## config.mk

```make
export PLATFORM = asap7
export DESIGN_NAME = sync_fifo_flags
export DESIGN_NICKNAME = d
export VERILOG_FILES = /design/src/rtl/sync_fifo_flags.sv
export SDC_FILE = /design/constraint.sdc
export NUM_CORES = 1
export LEC_CHECK = 0
export BUFFER_PORTS_ARGS = -buffer_cell BUFx2_ASAP7_75t_R
export CORE_ASPECT_RATIO = 1.25
export CORE_MARGIN = 2
export CORE_UTILIZATION = 53
export CORNER = TC
export DETAILED_ROUTE_END_ITERATION = 8
export HOLD_SLACK_MARGIN = 5.0
export PLACE_DENSITY = 0.72
export REMOVE_ABC_BUFFERS = 1
export SYNTH_ARGS = -nofsm -noshare
export SYNTH_HDL_FRONTEND = slang
export SYNTH_SLANG_ARGS = --single-unit
```

## constraint.sdc

```tcl
# times in ps, capacitances in fF
create_clock -name clk -period 460 [get_ports clk]
set_input_delay 46 -clock clk [delete_from_list [all_inputs] [get_ports clk]]
set_output_delay 46 -clock clk [all_outputs]
set_load 10 [all_outputs]
```

## src/rtl/sync_fifo_flags.sv

```systemverilog
// Single-clock FIFO with occupancy count, almost-full/almost-empty thresholds,
// sticky overflow/underflow flags and selectable FWFT or registered read.
module sync_fifo_flags #(
  parameter int unsigned DSIZE     = 8,
  parameter int unsigned ASIZE     = 4,
  parameter int unsigned AFULL_TH  = 12,
  parameter int unsigned AEMPTY_TH = 2,
  parameter bit          FWFT      = 1'b1
) (
  input  logic             clk,
  input  logic             rst_n,
  input  logic             wreq,
  input  logic [DSIZE-1:0] wdata,
  input  logic             rreq,
  output logic [DSIZE-1:0] rdata,
  output logic             wfull,
  output logic             rempty,
  output logic             almost_full,
  output logic             almost_empty,
  output logic [ASIZE:0]   level,
  output logic             overflow,
  output logic             underflow,
  input  logic             clr_err
);

  localparam int unsigned Depth = 1 << ASIZE;
  localparam int unsigned LvlW  = ASIZE + 1;

  localparam logic [ASIZE:0] DepthLvl  = LvlW'(Depth);
  localparam logic [ASIZE:0] AfullLvl  = LvlW'(AFULL_TH);
  localparam logic [ASIZE:0] AemptyLvl = LvlW'(AEMPTY_TH);

  if (AFULL_TH < 1 || AFULL_TH > Depth) begin : g_bad_afull
    $error("sync_fifo_flags: AFULL_TH must be in 1..DEPTH");
  end
  if (AEMPTY_TH > Depth - 1) begin : g_bad_aempty
    $error("sync_fifo_flags: AEMPTY_TH must be in 0..DEPTH-1");
  end

  logic [DSIZE-1:0] mem [Depth];

  logic [ASIZE:0] wptr_q, wptr_d;
  logic [ASIZE:0] rptr_q, rptr_d;
  logic [ASIZE:0] level_q, level_d;
  logic           wfull_q, rempty_q, afull_q, aempty_q;
  logic           overflow_q, overflow_d;
  logic           underflow_q, underflow_d;
  logic           wr_ok, rd_ok;
  logic [ASIZE-1:0] waddr, raddr;

  assign wr_ok = wreq & ~wfull_q;
  assign rd_ok = rreq & ~rempty_q;
  assign waddr = wptr_q[ASIZE-1:0];
  assign raddr = rptr_q[ASIZE-1:0];

  always_comb begin
    wptr_d  = wptr_q + LvlW'(wr_ok);
    rptr_d  = rptr_q + LvlW'(rd_ok);
    level_d = level_q + LvlW'(wr_ok) - LvlW'(rd_ok);

    // A new error in the same cycle as clr_err keeps the flag set.
    overflow_d  = clr_err ? 1'b0 : overflow_q;
    underflow_d = clr_err ? 1'b0 : underflow_q;
    if (wreq && wfull_q)  overflow_d  = 1'b1;
    if (rreq && rempty_q) underflow_d = 1'b1;
  end

  always_ff @(posedge clk or negedge rst_n) begin
    if (!rst_n) begin
      wptr_q      <= '0;
      rptr_q      <= '0;
      level_q     <= '0;
      wfull_q     <= 1'b0;
      rempty_q    <= 1'b1;
      afull_q     <= 1'b0;
      aempty_q    <= 1'b1;
      overflow_q  <= 1'b0;
      underflow_q <= 1'b0;
    end else begin
      wptr_q      <= wptr_d;
      rptr_q      <= rptr_d;
      level_q     <= level_d;
      wfull_q     <= (level_d == DepthLvl);
      rempty_q    <= (level_d == '0);
      afull_q     <= (level_d >= AfullLvl);
      aempty_q    <= (level_d <= AemptyLvl);
      overflow_q  <= overflow_d;
      underflow_q <= underflow_d;
    end
  end

  // Storage is not reset; pointers make stale contents unreachable.
  always_ff @(posedge clk) begin
    if (wr_ok) begin
      mem[waddr] <= wdata;
    end
  end

  if (FWFT) begin : g_fwft
    assign rdata = mem[raddr];
  end else begin : g_std
    logic [DSIZE-1:0] rdata_q;

    always_ff @(posedge clk or negedge rst_n) begin
      if (!rst_n) begin
        rdata_q <= '0;
      end else if (rd_ok) begin
        rdata_q <= mem[raddr];
      end
    end

    assign rdata = rdata_q;
  end

  assign wfull        = wfull_q;
  assign rempty       = rempty_q;
  assign almost_full  = afull_q;
  assign almost_empty = aempty_q;
  assign level        = level_q;
  assign overflow     = overflow_q;
  assign underflow    = underflow_q;

endmodule

```

## asap7_excerpts/config.mk

```make
# Excerpt of asap7/config.mk
# A value set with ?= is a default, which the design's own settings replace.
export DONT_USE_CELLS          = *x1p*_ASAP7* *xp*_ASAP7*
export DONT_USE_CELLS          += SDF* ICG*
export IO_PLACER_H             ?= M4
export IO_PLACER_V             ?= M5
export MIN_ROUTING_LAYER       ?= M2
export MIN_CLK_ROUTING_LAYER   ?= M4
export MAX_ROUTING_LAYER       ?= M7
```

## asap7_excerpts/tech.lef

```lef
# Excerpt of asap7/lef/asap7_tech_1x_201209.lef
LAYER M2
  TYPE ROUTING ;
  DIRECTION HORIZONTAL ;
  WIDTH 0.018 ;
  PITCH 0.045 0.036 ;
END M2
LAYER M3
  TYPE ROUTING ;
  DIRECTION VERTICAL ;
  PITCH 0.036 ;
  WIDTH 0.018 ;
END M3
LAYER M4
  TYPE ROUTING ;
  DIRECTION HORIZONTAL ;
  PITCH 0.048 ;
  WIDTH 0.024 ;
END M4
LAYER M5
  TYPE ROUTING ;
  DIRECTION VERTICAL ;
  PITCH 0.048 ;
  WIDTH 0.024 ;
END M5
LAYER M6
  TYPE ROUTING ;
  DIRECTION HORIZONTAL ;
  PITCH 0.064 ;
  WIDTH 0.032 ;
END M6
LAYER M7
  TYPE ROUTING ;
  DIRECTION VERTICAL ;
  PITCH 0.064 ;
  WIDTH 0.032 ;
  TYPE ROUTING ;
  DIRECTION VERTICAL ;
END M7
# Excerpt of asap7/lef/asap7sc7p5t_28_R_1x_220121a.lef
SITE asap7sc7p5t
  CLASS CORE ;
  SIZE 0.054 BY 0.270 ;
END asap7sc7p5t
```

## asap7_excerpts/setRC.tcl

```tcl
# Excerpt of asap7/setRC.tcl
# kohm/um and fF/um, for estimates until the routed wires are extracted.
set_layer_rc -layer M2 -resistance 4.62311E-02 -capacitance 1.84542E-01
set_layer_rc -layer M3 -resistance 3.63251E-02 -capacitance 1.53955E-01
set_layer_rc -layer M4 -resistance 2.03083E-02 -capacitance 1.89434E-01
set_layer_rc -layer M5 -resistance 1.93005E-02 -capacitance 1.71593E-01
set_layer_rc -layer M6 -resistance 1.18619E-02 -capacitance 1.76146E-01
set_layer_rc -layer M7 -resistance 1.25311E-02 -capacitance 1.47030E-01
set_wire_rc -signal -resistance 3.23151E-02 -capacitance 1.73323E-01
set_wire_rc -clock -resistance 5.13971E-02 -capacitance 1.44549E-01
```

## asap7_excerpts/cells.lib

```liberty
/* Excerpt of the cell library that the flow read, with its values unchanged. It holds, for a
   selection of cell families, the type with the most total area after synthesis (run 1). Some cells
   of the worst setup path after synthesis (run 1) are included. Some of that path's arcs have their
   delay table, in full. Units and nominal conditions, the same in each file, are given once.
   Everything else is left out. */
/* asap7/lib/NLDM/asap7sc7p5t_AO_RVT_TT_nldm_211120.lib.gz */
library (asap7sc7p5t_AO_RVT_TT_nldm_211120) {
  delay_model : table_lookup;
  capacitive_load_unit (1,ff);
  leakage_power_unit : "1pW";
  time_unit : "1ps";
  voltage_unit : "1V";
  nom_temperature : 25;
  nom_voltage : 0.7;
  operating_conditions (PVT_0P7V_25C) {
    process : 1;
    temperature : 25;
    voltage : 0.7;
  }
  cell (AO21x1_ASAP7_75t_R) {
    area : 0.08748;
    leakage_power () {
      value : 121.333;
    }
    pin (Y) {
      direction : output;
      function : "(A1 * A2) + (B)";
    }
    pin (A1) {
      direction : input;
      capacitance : 0.556025;
    }
    pin (A2) {
      direction : input;
      capacitance : 0.57002;
    }
    pin (B) {
      direction : input;
      capacitance : 0.570737;
    }
  }
}
/* asap7/lib/NLDM/asap7sc7p5t_OA_RVT_TT_nldm_211120.lib.gz */
library (asap7sc7p5t_OA_RVT_TT_nldm_211120) {
  cell (OA21x2_ASAP7_75t_R) {
    area : 0.10206;
    leakage_power () {
      value : 177.822;
    }
    pin (Y) {
      direction : output;
      function : "(A1 * B) + (A2 * B)";
    }
    pin (A1) {
      direction : input;
      capacitance : 0.554684;
    }
    pin (A2) {
      direction : input;
      capacitance : 0.584891;
    }
    pin (B) {
      direction : input;
      capacitance : 0.572654;
    }
  }
}
/* asap7/lib/NLDM/asap7sc7p5t_SEQ_RVT_TT_nldm_220123.lib */
library (asap7sc7p5t_SEQ_RVT_TT_nldm_220123) {
  cell (DFFHQNx1_ASAP7_75t_R) {
    area : 0.2916;
    leakage_power () {
      value : 229.737;
    }
    pin (QN) {
      direction : output;
      function : "IQN";
    }
    pin (CLK) {
      direction : input;
      capacitance : 0.474736;
    }
    pin (D) {
      direction : input;
      capacitance : 0.558822;
    }
    ff (IQN,IQNN) {
      clocked_on : "CLK";
      next_state : "!D";
    }
  }
}
/* asap7/lib/NLDM/asap7sc7p5t_SIMPLE_RVT_TT_nldm_211120.lib.gz */
library (asap7sc7p5t_SIMPLE_RVT_TT_nldm_211120) {
  lu_table_template (delay_template_7x7_x1) {
    variable_1 : input_net_transition;
    variable_2 : total_output_net_capacitance;
  }
  cell (AND4x1_ASAP7_75t_R) {
    area : 0.10206;
    pin (Y) {
      direction : output;
      function : "(A * B * C * D)";
      timing () {
        related_pin : "A";
        timing_sense : positive_unate;
        timing_type : combinational;
        cell_fall (delay_template_7x7_x1) {
          index_1 ("5, 10, 20, 40, 80, 160, 320");
          index_2 ("0.72, 1.44, 2.88, 5.76, 11.52, 23.04, 46.08");
          values ( \
            "14.0248, 16.6808, 21.5421, 30.9538, 49.6513, 86.9643, 161.563", \
            "15.8828, 18.5594, 23.438, 32.8381, 51.5241, 88.8373, 163.44", \
            "19.2464, 21.9244, 26.8142, 36.2193, 54.9126, 92.2369, 166.827", \
            "23.9069, 26.7609, 31.7755, 41.256, 59.9244, 97.2911, 171.897", \
            "30.2835, 33.293, 38.4223, 47.998, 66.8123, 104.035, 178.616", \
            "38.323, 41.6614, 47.0789, 56.7233, 75.4265, 112.893, 187.542", \
            "48.457, 52.3113, 58.2418, 68.2766, 86.9692, 124.333, 199.146" \
          );
        }
      }
    }
    pin (A) {
      direction : input;
      capacitance : 0.59462;
    }
    pin (B) {
      direction : input;
      capacitance : 0.552521;
    }
    pin (C) {
      direction : input;
      capacitance : 0.549304;
    }
    pin (D) {
      direction : input;
      capacitance : 0.567779;
    }
  }
  cell (NAND2x1_ASAP7_75t_R) {
    area : 0.08748;
    leakage_power () {
      value : 91.2355;
    }
    pin (Y) {
      direction : output;
      function : "(!A) + (!B)";
    }
    pin (A) {
      direction : input;
      capacitance : 0.990183;
    }
    pin (B) {
      direction : input;
      capacitance : 0.990331;
    }
  }
  cell (NAND2x2_ASAP7_75t_R) {
    area : 0.1458;
    pin (Y) {
      direction : output;
      function : "(!A) + (!B)";
      timing () {
        related_pin : "A";
        timing_sense : negative_unate;
        timing_type : combinational;
        cell_rise (delay_template_7x7_x1) {
          index_1 ("5, 10, 20, 40, 80, 160, 320");
          index_2 ("1.44, 2.88, 5.76, 11.52, 23.04, 46.08, 92.16");
          values ( \
            "10.308, 13.3441, 19.0595, 30.568, 53.4593, 99.1586, 190.513", \
            "12.0015, 14.9962, 20.89, 32.3737, 55.2773, 100.898, 192.259", \
            "15.6461, 18.69, 24.5359, 36.0475, 58.9927, 104.532, 195.885", \
            "21.1904, 25.2834, 32.0861, 43.7188, 66.3631, 112.205, 203.298", \
            "28.903, 34.6813, 43.8463, 58.3173, 81.7271, 126.992, 217.873", \
            "40.2223, 47.9293, 60.3941, 80.5302, 110.895, 157.637, 248.58", \
            "56.9282, 67.1518, 84.3181, 111.403, 153.341, 214.891, 310.729" \
          );
        }
      }
    }
    pin (A) {
      direction : input;
      capacitance : 1.92205;
    }
    pin (B) {
      direction : input;
      capacitance : 2.03952;
    }
  }
  cell (NOR2x1_ASAP7_75t_R) {
    area : 0.08748;
    pin (Y) {
      direction : output;
      function : "(!A * !B)";
      timing () {
        related_pin : "A";
        timing_sense : negative_unate;
        timing_type : combinational;
        cell_rise (delay_template_7x7_x1) {
          index_1 ("5, 10, 20, 40, 80, 160, 320");
          index_2 ("0.72, 1.44, 2.88, 5.76, 11.52, 23.04, 46.08");
          values ( \
            "9.49606, 12.3667, 18.0219, 29.2492, 51.6506, 96.4158, 185.878", \
            "11.0345, 13.9278, 19.6124, 30.8605, 53.2708, 98.0424, 187.542", \
            "13.4771, 16.6966, 22.4117, 33.688, 56.1423, 100.93, 190.424", \
            "16.7342, 20.6124, 27.3509, 39.1046, 61.6119, 106.296, 196.011", \
            "20.8504, 25.9927, 34.468, 48.3573, 72.3288, 116.989, 206.751", \
            "25.2769, 32.434, 43.7216, 61.7229, 90.5384, 138.6, 228.136", \
            "29.8446, 39.6717, 55.2448, 79.5158, 115.908, 174.668, 271.132" \
          );
        }
      }
    }
    pin (A) {
      direction : input;
      capacitance : 1.00136;
    }
    pin (B) {
      direction : input;
      capacitance : 1.01718;
    }
  }
}
```

# --- Yosys cells after proc, flatten, opt, wreduce, memory -nomap -nowiden ---
# Memory sizes are Yosys's and may differ from the RTL's.
# Index checks and enable logic that the tools add are counted.
word_totals:
  ram_bits: 128
  elab_cells: 31
  in_bits: 13
  mem_count: 1
  output_inout_bits: 19
  reg_bits: 21
  latchBits: 0
  mem_bits_ro: 0
mem_list:
  columns: ["memory", "depth", "width", "rd", "rd_ports_with_merged_regs", "write_ports", "line_no", "rtl"]
  rows:
  - ["mem", 16, 8, 1, 0, 1, "40", "logic [DSIZE-1:0] mem [Depth];"]
classes:
  reduce_logical: 5
  eq_ne: 1
  shift: 0
  bitwise_logic: 4
  n_div: 0
  n_mux: 5
  add_sub_neg: 4
  mul: 0
  n_lt_le_gt_ge: 2
ops:
  columns: ["cell", "count"]
  rows:
  - ["adder 5 x 1 -> 5 bit", 3]
  - ["equality test 5 bit, second input constant", 1]
  - [">= comparator 5 x 4 -> 1 bit, second input constant", 1]
  - ["<= comparator 5 x 2 -> 1 bit, second input constant", 1]
  - ["zero test 5 bit", 1]
  - ["2-to-1 mux 1 bit", 5]
  - ["subtractor 5 x 1 -> 5 bit", 1]
  - ["nonzero test 2 bit", 2]
  - ["AND 1 bit", 2]
  - ["logical AND 1 bit", 2]
  - ["NOT 1 bit", 2]

# --- Depth between registers and ports, before layout ---
# Gate-level depths: netlist (run 1).
logic_depth:
  depth_word: 5
  ltp_mapped: 10

# --- Least setup slack after synthesis (run 1) ---
# OpenSTA, ideal clock, no wires.
synth_path:
  path_kind: "register -> register"
  from: "register wfull_q, in the netlist wfull"
  to: "register wfull_q, in the netlist wfull"
  n_path_buf: 0
  synth_period_minus_slack_ps: 367.2
  arrival_ps: 342.9
  t_required_ps: 435.8
  stages_incl_launch_ff: 11
  setup_time_ps: 24.2
  slack_ps: 92.8
  cell_sequence: "DFFASRHQNx1 > NAND2x2 > XNOR2x2 > OR2x2 > FAx1 > INVx1 > AND4x1 > NOR2x1 > XNOR2x2 > INVx1 > AND5x1"
synth_between:
  elab_chain_cells: 5
synth_rtl:
  columns: ["element", "line_no", "rtl"]
  rows:
  - ["from (decl)", "45", "logic wfull_q, rempty_q, afull_q, aempty_q;"]
  - ["from (signal assigned)", "83", "wfull_q <= (level_d == DepthLvl);"]
  - ["NOT 1 bit", "51", "assign wr_ok = wreq & ~wfull_q;"]
  - ["AND 1 bit", "51", null]
  - ["adder 5 x 1 -> 5 bit", "59", "level_d = level_q + LvlW'(wr_ok) - LvlW'(rd_ok);"]
  - ["subtractor 5 x 1 -> 5 bit", "59", null]
  - ["net level_d[4]", "44", "logic [ASIZE:0] level_q, level_d;"]
  - ["equality test 5 bit", "83", null]
# The timed path passes the listed nets, and every way through them passes these cells.
# A chain may end at the register's enable or synchronous reset.

# --- Worst setup path after layout (run 1) ---
layout_path:
  from: "register rptr_q[1]"
  to: "output rdata[4]"
layout_between:
  elab_chain_cells: 1
layout_rtl:
  columns: ["element", "line_no", "rtl"]
  rows:
  - ["from (decl)", "43", "logic [ASIZE:0] rptr_q, rptr_d;"]
  - ["from (signal assigned)", "81", "rptr_q <= rptr_d;"]
  - ["memory (16 x 8 bit)", null, null]
  - ["to (decl)", "15", "output logic [DSIZE-1:0] rdata,"]
# Every way passes these cells.

# --- Use of the excerpt's cells after synthesis (run 1) ---
synth_cells_by_type:
  columns: ["cell_type", "count", "area_um2"]
  rows:
  - ["DFFHQNx1", 128, 37.325]
  - ["NAND2x1", 126, 11.022]
  - ["OA21x2", 80, 8.165]
  - ["AO21x1", 73, 6.386]
  - ["NOR2x1", 51, 4.461]
  - ["NAND2x2", 4, 0.583]
  - ["AND4x1", 5, 0.510]
  - ["other types (25)", 309, 32.980]
  - ["all cells", 776, 101.433]

# --- Slew, load and delay along the worst setup path after synthesis (run 1) ---
# OpenSTA, ideal clock, no wires.
synth_path_start:
  path_kind: "register -> register"
  launch_clk_at_ps: 0.0
synth_arcs:
  columns: ["cell_type", "pins", "edge_in_out", "in_slew_ps", "fanout", "load_cap_fF", "cell_delay_ps"]
  rows:
  - ["DFFASRHQNx1", "CLK -> QN", "rise -> fall", 0.0, 6, 4.77, 74.3]
  - ["NAND2x2", "A -> Y", "fall -> rise", 50.1, 6, 4.45, 31.7]
  - ["XNOR2x2", "B -> Y", "rise -> fall", 35.1, 2, 1.36, 41.0]
  - ["OR2x2", "B -> Y", "fall -> fall", 11.9, 1, 1.49, 24.8]
  - ["FAx1", "CI -> CON", "fall -> rise", 11.9, 3, 2.18, 32.3]
  - ["INVx1", "A -> Y", "rise -> fall", 67.3, 1, 0.59, 15.0]
  - ["AND4x1", "A -> Y", "fall -> fall", 17.6, 1, 1.00, 19.5]
  - ["NOR2x1", "A -> Y", "fall -> rise", 11.2, 1, 0.94, 12.2]
  - ["XNOR2x2", "B -> Y", "rise -> fall", 13.7, 4, 2.87, 40.2]
  - ["INVx1", "A -> Y", "fall -> rise", 17.0, 2, 1.03, 12.2]
  - ["AND5x1", "C -> Y", "rise -> rise", 14.0, 1, 0.56, 39.7]
synth_path_end:
  arrival_ps: 342.9
  t_required_ps: 435.8
  slack_ps: 92.8

==> results of run 1 <==
stage by stage:
stage          hold WS, ps  TNS [ps]
3_3_place_gp          59.9         0
5_1_grt               5.21         0
3_5_place_dp          60.8         0
2_1_floorplan         19.3     -1307
4_1_cts               7.24         0
6_report              7.79     -97.9
cells in the final DEF, fill, tap and decap left out, drive strengths merged, types with 19 or more instances in the layout:
cell type / Yosys / final
OA211: 64 / 64
OA21: 80 / 80
TIEHI: 1 / 19
DFFHQN: 128 / 128
INV: 89 / 95
NAND2: 130 / 130
AO21: 73 / 73
DFFASRHQN: 19 / 19
BUF: 59 / 69
NOR2: 51 / 51
cells by family after synthesis:
family	Yosys count	share of synthesized area, %
and+or+nand+nor	237	21.0
AOI/OAI and AO/OA	231	23.6
buffers and inverters	148	9.50
DFF	147	43.9
xor gates and xnor gates	11	1.74
adders and majority gates	1	0.201
other	1	0.0431
final cells by class:
class                   count  area (um2)  area share (%)
multi-input cells         480        47.2            42.7
flip-flops and latches    147        44.5            40.3
clock buffers              23        5.99            5.42
inverters                  89        3.91            3.54
repair buffers             46        3.54            3.21
well taps                 112        3.27            2.96
clock inverters             8        1.20            1.08
tie cells                  19       0.831           0.752
final timing paths:
| check | depth (start not counted) | endpoint | slack (ps) | start |
|---|---|---|---|---|
| max | 5 | rdata[4] | -19 | rptr_q[1]$_DFF_PN0_ |
| min | 2 | mem[13][6]$_DFFE_PP_ | 8 | wdata[6] |
| max reg2reg | 10 | wfull$_DFF_PN0_ | 78 | wfull$_DFF_PN0_ |
| min reg2reg | 2 | mem[3][0]$_DFFE_PP_ | 66 | mem[3][0]$_DFFE_PP_ |
| max in group asynchronous | 4 | rempty$_DFF_PN1_ | 389 | rst_n |
| min in group asynchronous | 4 | underflow$_DFFE_PN0P_ | 16 | rst_n |
critical path: stages, from the launching register on:
cell,delay [ps]
DFFASRHQNx1,65
BUFx6f,33
OA211x2,77
OA33x2,43
AND3x1,19
BUFx2,35
cells in the mapped netlist (10+ instances only):
cell type / count / area share (%)
AND3x1: 15 / 1.3
AO21x1: 73 / 6.3
BUFx2: 29 / 2.1
BUFx3: 20 / 1.7
DFFASRHQNx1: 19 / 7.1
DFFHQNx1: 128 / 37
INVx1: 88 / 3.8
NAND2x1: 126 / 11
NOR2x1: 51 / 4.4
OA211x2: 64 / 7.4
OA21x2: 80 / 8.0
OR3x1: 13 / 1.1
XNOR2x2: 10 / 1.6
report_power, final:
| part | internal (mW) | switching [mW] | total (mW) |
|---|---|---|---|
| sequential | 0.723 | 0.146 | 0.869 |
| combinational | 0.543 | 0.593 | 1.14 |
| clock | 0.292 | 0.161 | 0.453 |
layer usage:
metal / vias to the layer above / track usage [%] / wire [um]
M1: 2604 / - / -
M2: 3649 / 16.7 / 710
M3: 353 / 15.5 / 1010
M4: 27 / 2.56 / 194
M5: 0 / 1.71 / 27
M6: 0 / 0 / 0
M7: - / 0 / 0
state kept, by name, indices dropped and copies added (netlist names):
signal,count
underflow,1
mem,128
level,5
wptr_q,4
wfull,1
overflow,1
almost_empty,1
rempty,1
rptr_q,4
almost_full,1
timing repair:
action	in CTS	in global routing
setup buffers	0	0
hold buffers	9	1
setup endpoints to repair	0	2
hold endpoints to repair	21	1
==> flow_summary_export.csv, run 1 <==
group,metric,value,unit
sta,timing_hold_violations_final,0,
power,powerDensity,22200,nW/um2
cells_and_area,area_delta_synth_final,8.93,%
cells_and_area,drive_above_1_share,31.5,%
global_routing,grt_use_total,7.52,%
sta,min_period_over_period,104,%
cells_and_area,finalNetCount,814,
clock_network,cts_tree,"built",
setup_path,critical_path_class,"reg2out",
power,power,2.46,mW
clock_network,root_buffer,"BUFx4",
placed_design,dp_hpwl,1290,um
clock_network,clk_latency,85,ps
hold_path,min_path_type,"in2reg",
detailed_routing,num_vias,6633,
sta,max_freq,2.09,GHz
detailed_routing,drt_iter0_drc,212,
floorplanning,initial_core_util,54.5,%
detailed_routing,post_drt_via_cell_ratio,7.18,
setup_path,cp.arrival,433,ps
floorplanning,die_area,319,um2
placed_design,place.gp.congestion,0.571,
logic_synthesis,synthDistinctLibCells,32,
global_routing,grt_overflow,0,
logic_synthesis,mappedNetlistArea,101,um2
placed_design,placed_cell_area,103,um2
detailed_routing,drc,0,
logic_synthesis,avgSynthCellArea,0.131,um2
clock_network,post_cts_resized,0,
sta,rsz0062_at_grt,"no",
sta,skew,6.55,ps
setup_path,cp_max_fo,72,
floorplanning,core_area,186,um2
placed_design,placed_cells,883,
logic_synthesis,syn_inst,776,
setup_path,cp-start-kind,"flop",
sta,period_needed,479,ps
floorplanning,die_x,16.4,um
cells_and_area,antenna-diode-count,0,
placed_design,io_buffers,31,
detailed_routing,wl_per_cell,2.10,um
power,power_leakage,86.3,nW
logic_synthesis,yosysWarnings,1,
logic_synthesis,ys.flop_type,"DFFHQNx1",
logic_synthesis,synth-seq-cells,147,
detailed_routing,routed_wl,1940,um
sta,setup_violations,7,
clock_network,clock_sinks,147,
detailed_routing,firstDrtPassIters,4,
placed_design,dp_slack,76.9,ps
run_status,violations,"negative setup slack",
sta,tightest_slew,250,ps
power,vdd_ir_drop_max,5.10,mV
cells_and_area,fillers,931,
floorplanning,rows,56,
detailed_routing,postRouteAntennaNets,0,
sta,fin_ws,-18.9,ps
global_routing,grt_pass1_vias,6222,
clock_network,cts_buffers,17,
sta,maxSlewViolCount,0,
logic_synthesis,ys_seq_area_share,43.9,%
cells_and_area,stdcell_count,924,
floorplanning,die_y,19.5,um
global_routing,grt_max_degree,83,
global_routing,grt_first_pass_wirelength,3110,um
logic_synthesis,async_flop_share,12.9,%
floorplanning,ios,32,
setup_path,worstPathRequired,414,ps
sta,relSlewSlack,22.0,%
cells_and_area,postLayoutCellArea,110,um2
clock_network,clk_pin_slew,17,ps
job,maxCapViolCount,0,
clock_network,htreeDepth,4,
setup_path,endpoint_kind,"output port",
cells_and_area,final_util,59.4,%
clock_network,cts.path.max_buffers,2,
run_status,outcome,"finished with violations",
No activity file was read; power rests on OpenSTA's default activity.
==> run 2, diff against run 1 <==
Settings changed: CORE_ASPECT_RATIO 1.25 to 0.75, PLACE_DENSITY 0.72 to 0.75.
Clock period 460 ps to 430 ps, I/O delays scaled along.
==> run 2 against run 1 <==
Against the previous run: the run still ends with negative setup slack unresolved; final area down 1.3%; sequential power grew 7.2%; cell count fell by 2.6%; worst setup slack better by 16 ps; clock-buffer cell count up 6; critical path depth unchanged; register-to-register slack lost 34 ps; largest power group unchanged.
==> flow_summary_export.csv, run 2 (synthesis results as in run 1) <==
group,metric,value,unit
placed_design,dp_hpwl,1280,um
sta,period_needed,433,ps
sta,relSlewSlack,48.2,%
cells_and_area,layout_common_cells,"DFFHQNx1 (128), NAND2x1 (126), INVx1 (87)",
detailed_routing,drt_iter0_drc,190,
global_routing,grt_pass1_vias,5967,
placed_design,placed_cells,857,
clock_network,cts_tree,"built",
detailed_routing,num_vias,6697,
placed_design,place.gp.congestion,0.539,
run_status,outcome,"finished with violations",
setup_path,cp.arrival,390,ps
detailed_routing,routed_wl,1910,um
global_routing,grt_first_pass_wirelength,2990,um
cells_and_area,stdcell_count,900,
setup_path,worstPathRequired,387,ps
detailed_routing,firstDrtPassIters,4,
setup_path,r2r-start,"wfull$_DFF_PN0_",
setup_path,r2r-end,"wfull$_DFF_PN0_",
hold_path,min_path_type,"in2reg",
power,internal_power,1.65,mW
setup_path,critical_path_class,"reg2out",
hold_path,min-delay-start,"wdata[1]",
power,power,2.60,mW
sta,fin_ws,-3.17,ps
sta,max_freq,2.31,GHz
sta,skew,4.82,ps
power,power_leakage,85.8,nW
cells_and_area,largest_reg_flops,128,
global_routing,grt_use_total,7.10,%
detailed_routing,post_drt_via_cell_ratio,7.44,
clock_network,clock_sinks,147,
detailed_routing,postRouteAntennaNets,0,
sta,timing_hold_violations_final,0,
floorplanning,initial_core_util,55.0,%
clock_network,clk_pin_slew,16,ps
setup_path,cpMaxStageDelayCell,"DFFASRHQNx1",
setup_path,r2r_setup_slack,44,ps
hold_path,hold_path_end,"mem[8][1]$_DFFE_PP_",
global_routing,grt_max_degree,83,
clock_network,cts.path.max_buffers,2,
sta,min_period_over_period,101,%
power,vdd_ir_drop_max,9.35,mV
clock_network,clk_latency,84,ps
power,comb_power_share,46.6,%
detailed_routing,m2_length,767,um
power,powerDensity,23900,nW/um2
setup_path,critPathMaxStageDelay,74,ps
power,clkPwrFrac,17.6,%
clock_network,htreeDepth,4,
floorplanning,die_y,16.0,um
power,pwr-share-seq,35.8,%
power,p_sw,0.948,mW
sta,rsz0062_at_grt,"no",
detailed_routing,wl_m4,205,um
detailed_routing,wl_per_cell,2.12,um
job,maxCapViolCount,0,
clock_network,cts_buffers,17,
cells_and_area,layout_commonest_cell,"DFFHQNx1",
cells_and_area,largest-register,"mem",
sta,fin_setup_tns,-6.63,ps
clock_network,root_buffer,"BUFx4",
floorplanning,die_x,20.0,um
sta,tightest_slew,166,ps
run_status,violations,"negative setup slack",
cells_and_area,drive_above_1_share,31.8,%
detailed_routing,wl_m3,900,um
floorplanning,die_area,319,um2
setup_path,cp_max_fo,52,
floorplanning,ios,32,
floorplanning,core_area,184,um2
power,swShare,36.4,%
global_routing,grt_overflow,0,
hold_path,min_path_cells,2,
setup_path,cp-start-kind,"flop",
sta,setup_violations,3,
cells_and_area,area_delta_synth_final,7.56,%
sta,maxSlewViolCount,0,
setup_path,endpoint_kind,"output port",
setup_path,cp_cell_sequence,"BUFx6f -> OA211x2 -> OA33x2 -> AND3x1 -> BUFx2",
floorplanning,rows,43,
placed_design,io_buffers,31,
detailed_routing,drc,0,
cells_and_area,antenna-diode-count,0,
cells_and_area,finalNetCount,816,
setup_path,reg2reg_depth,10,
[run 2: layer usage]
metal	global-route usage (%)	share of wire, %
M2	17.3	40
M3	13.3	47
M4	2.39	11
M5	1.62	1.7
M6	0	0
M7	0	0
[run 2: power by group through the flow]
stage                     Combinational [mW]  Sequential [mW]  Clock [mW]
final                                   1.21            0.932       0.458
after global routing                    1.26            0.944       0.472
after CTS                               1.21            0.932       0.460
after detailed placement                1.20            0.943           0
after global placement                  1.19            0.939           0
after floorplan                        0.998            0.992           0
[run 2: how the worst max path moves through the flow]
stage / from / to / cells after the start / slack (ps)
4_1_cts: rptr_q[1]$_DFF_PN0_ / rdata[5] / 5 / 10
5_1_grt: rptr_q[0]$_DFF_PN0_ / rdata[7] / 5 / 1
2_1_floorplan: rptr_q[0]$_DFF_PN0_ / rdata[6] / 4 / -189
3_3_place_gp: wfull$_DFF_PN0_ / wfull$_DFF_PN0_ / 10 / 54
6_report: rptr_q[0]$_DFF_PN0_ / rdata[3] / 5 / -3
3_5_place_dp: wfull$_DFF_PN0_ / wfull$_DFF_PN0_ / 10 / 42
[run 2: timing repair]
action                                  4_1_cts  5_1_grt
hold endpoints to repair                     21        6
gates resized for setup                       0        3
hold buffers                                 10        2
endpoints found under the setup margin        0        6
setup buffers                                 0        0
[run 2: layout make-up]
cell class,instances,area (um2)
Tie cell,19,0.831
Inverter,89,3.92
Timing Repair Buffer,48,3.75
Tap cell,86,2.51
Clock buffer,29,6.17
Fill cell,876,75.2
Clock inverter,2,0.175
Multi-Input combinational cell,480,47.2
Sequential cell,147,44.5
[run 2: critical path, delay by kind of cell, from the launching register on]
kind / cells / cell delay, ps
DFF: 1 / 74
buffers and inverters: 2 / 72
AOI/OAI and AO/OA: 2 / 111
and+or+nand+nor: 1 / 19
[run 2: metrics by stage]
step	area [um2]	hold WS, ps	util, %	setup WS [ps]
after floorplan	96.5	16.3	-	-189
final	109	8.37	59.2	-3.17
after detailed placement	102	58.5	55.2	41.7
after global routing	109	5.12	59.2	1.13
after CTS	109	6.12	59.1	9.95
after global placement	102	57.7	55.2	54.2
==> run 3, diff against run 2 <==
Settings changed: SKIP_CTS_REPAIR_TIMING set to 1.
==> run 3 against run 2 <==
Against the previous run: clock-buffer cell count unchanged; global-route usage is essentially flat; sequential power is essentially flat; highest routed layer unchanged; the flow still finishes with violations (negative setup slack).
==> flow_summary_export.csv, run 3 (synthesis results as in run 1) <==
group,metric,value,unit
run_status,outcome,"finished with violations",
run_status,violations,"negative setup slack",
cells_and_area,layout_common_cells,"DFFHQNx1 (128), NAND2x1 (126), INVx1 (87)",
detailed_routing,drc,0,
placed_design,io_buffers,31,
power,swShare,36.4,%
setup_path,cpMaxStageDelayCell,"DFFASRHQNx1",
setup_path,reg2reg_depth,10,
detailed_routing,num_vias,6644,
sta,period_needed,443,ps
sta,max_freq,2.26,GHz
floorplanning,ios,32,
power,pwr-share-seq,35.8,%
power,p_sw,0.947,mW
setup_path,critPathMaxStageDelay,74,ps
cells_and_area,drive_above_1_share,31.8,%
setup_path,cp_max_fo,52,
cells_and_area,fillers,876,
detailed_routing,drt_iter0_drc,141,
setup_path,r2r-end,"wfull$_DFF_PN0_",
cells_and_area,largest-register,"mem",
clock_network,cts_tree,"built",
cells_and_area,layout_commonest_cell,"DFFHQNx1",
sta,timing_hold_violations_final,0,
clock_network,cts_buffers,17,
hold_path,min_path_cells,2,
floorplanning,die_y,16.0,um
global_routing,grt_overflow,0,
setup_path,cp_cell_sequence,"BUFx6f -> OA211x2 -> OA33x2 -> AND3x1 -> BUFx2",
setup_path,worstPathRequired,387,ps
placed_design,place.gp.congestion,0.539,
setup_path,endpoint_kind,"output port",
clock_network,htreeDepth,4,
hold_path,min_path_type,"in2reg",
job,maxCapViolCount,0,
global_routing,grt_use_m3,13.2,%
sta,relSlewSlack,47.9,%
floorplanning,rows,43,
power,clkPwrFrac,17.6,%
global_routing,grt_pass1_vias,5913,
global_routing,grt_first_pass_wirelength,2970,um
clock_network,clk_latency,84,ps
setup_path,r2r_setup_slack,44,ps
power,powerDensity,23800,nW/um2
clock_network,clock_sinks,147,
hold_path,hold_path_end,"mem[8][1]$_DFFE_PP_",
detailed_routing,post_drt_via_cell_ratio,7.38,
setup_path,cp_top_family,"compound AO/OA/AOI/OAI gates",
placed_design,placed_cell_area,102,um2
floorplanning,initial_core_util,55.0,%
global_routing,grt_use_total,7.07,%
hold_path,min-delay-start,"wdata[1]",
clock_network,root_buffer,"BUFx4",
power,comb_power_share,46.6,%
power,power_leakage,85.8,nW
global_routing,grt_max_degree,83,
cells_and_area,area_delta_synth_final,7.56,%
cells_and_area,largest_reg_flops,128,
sta,fin_ws,-12.8,ps
power,vdd_ir_drop_max,9.34,mV
setup_path,cp.arrival,400,ps
sta,setup_violations,4,
setup_path,critical_path_class,"reg2out",
cells_and_area,postLayoutCellArea,109,um2
sta,rsz0062_at_grt,"no",
setup_path,r2r-start,"wfull$_DFF_PN0_",
setup_path,crit_buf_inv,2,
detailed_routing,wl_per_cell,2.11,um
floorplanning,core_area,184,um2
sta,maxSlewViolCount,0,
floorplanning,die_area,319,um2
power,internal_power,1.65,mW
cells_and_area,antenna-diode-count,0,
sta,fin_setup_tns,-43.1,ps
sta,tightest_slew,167,ps
placed_design,dp_hpwl,1280,um
global_routing,use_m4,2.39,%
cells_and_area,finalNetCount,816,
detailed_routing,firstDrtPassIters,3,
sta,skew,4.79,ps
global_routing,use_m2,17.3,%
clock_network,clk_pin_slew,16,ps
floorplanning,die_x,20.0,um
power,power,2.60,mW
detailed_routing,postRouteAntennaNets,0,
detailed_routing,routed_wl,1900,um
sta,min_period_over_period,103,%
clock_network,cts.path.max_buffers,2,
global_routing,busiest_layer,"M2",
setup_path,cp-start-kind,"flop",
cells_and_area,final_util,59.2,%
## run 3: cell counts in the layout (fill, tap and decap cells not counted)
No cell type changed its count.
## run 3: cell type report
type	count	area (um2)	area share (%)
tie cells	19	0.831	0.762
clock inverters	2	0.175	0.160
inverters	89	3.92	3.59
flip-flops and latches	147	44.5	40.8
well taps	86	2.51	2.30
clock buffers	29	6.17	5.65
multi-input cells	480	47.2	43.3
repair buffers	48	3.75	3.43
## run 3: metal layers
layer  routed length [um]  share of wire (%)
M7                      0                  0
M6                      0                  0
M5                     35                1.8
M4                    216                 11
M3                    898                 47
M2                    748                 39
## run 3: through the flow
| stage | worst slack, ps | hold WS (ps) | cells |
|---|---|---|---|
| floorplan | -189 | 16.3 | 735 |
| global placement | 54.2 | 57.7 | 857 |
| detailed placement | 41.7 | 58.5 | 857 |
| CTS | 9.95 | -33.0 | 888 |
| global route | 1.13 | 5.12 | 900 |
| finish | -12.8 | 8.52 | 900 |
## run 3: power groups by stage
stage          sequential (mW)  combinational, mW  clock [mW]
2_1_floorplan            0.992              0.998           0
3_3_place_gp             0.939               1.19           0
3_5_place_dp             0.943               1.20           0
4_1_cts                  0.932               1.21       0.460
5_1_grt                  0.944               1.26       0.472
6_report                 0.932               1.21       0.458
## run 3: worst max path at each step
stage	from	endpoint	depth (start not counted)
detailed placement	wfull$_DFF_PN0_	wfull$_DFF_PN0_	10
global placement	wfull$_DFF_PN0_	wfull$_DFF_PN0_	10
floorplan	rptr_q[0]$_DFF_PN0_	rdata[6]	4
finish	rptr_q[0]$_DFF_PN0_	rdata[3]	5
CTS	rptr_q[1]$_DFF_PN0_	rdata[5]	5
global route	rptr_q[0]$_DFF_PN0_	rdata[7]	5
## run 3: worst reg2reg max path: stages (launching register included)
cell         delay, ps
DFFASRHQNx1         83
NAND2x2             36
XNOR2x2             44
OR2x2               26
FAx1                35
INVx1               15
AND4x1              20
NOR2x1              14
XNOR2x2             41
INVx1               14
AND5x1              41
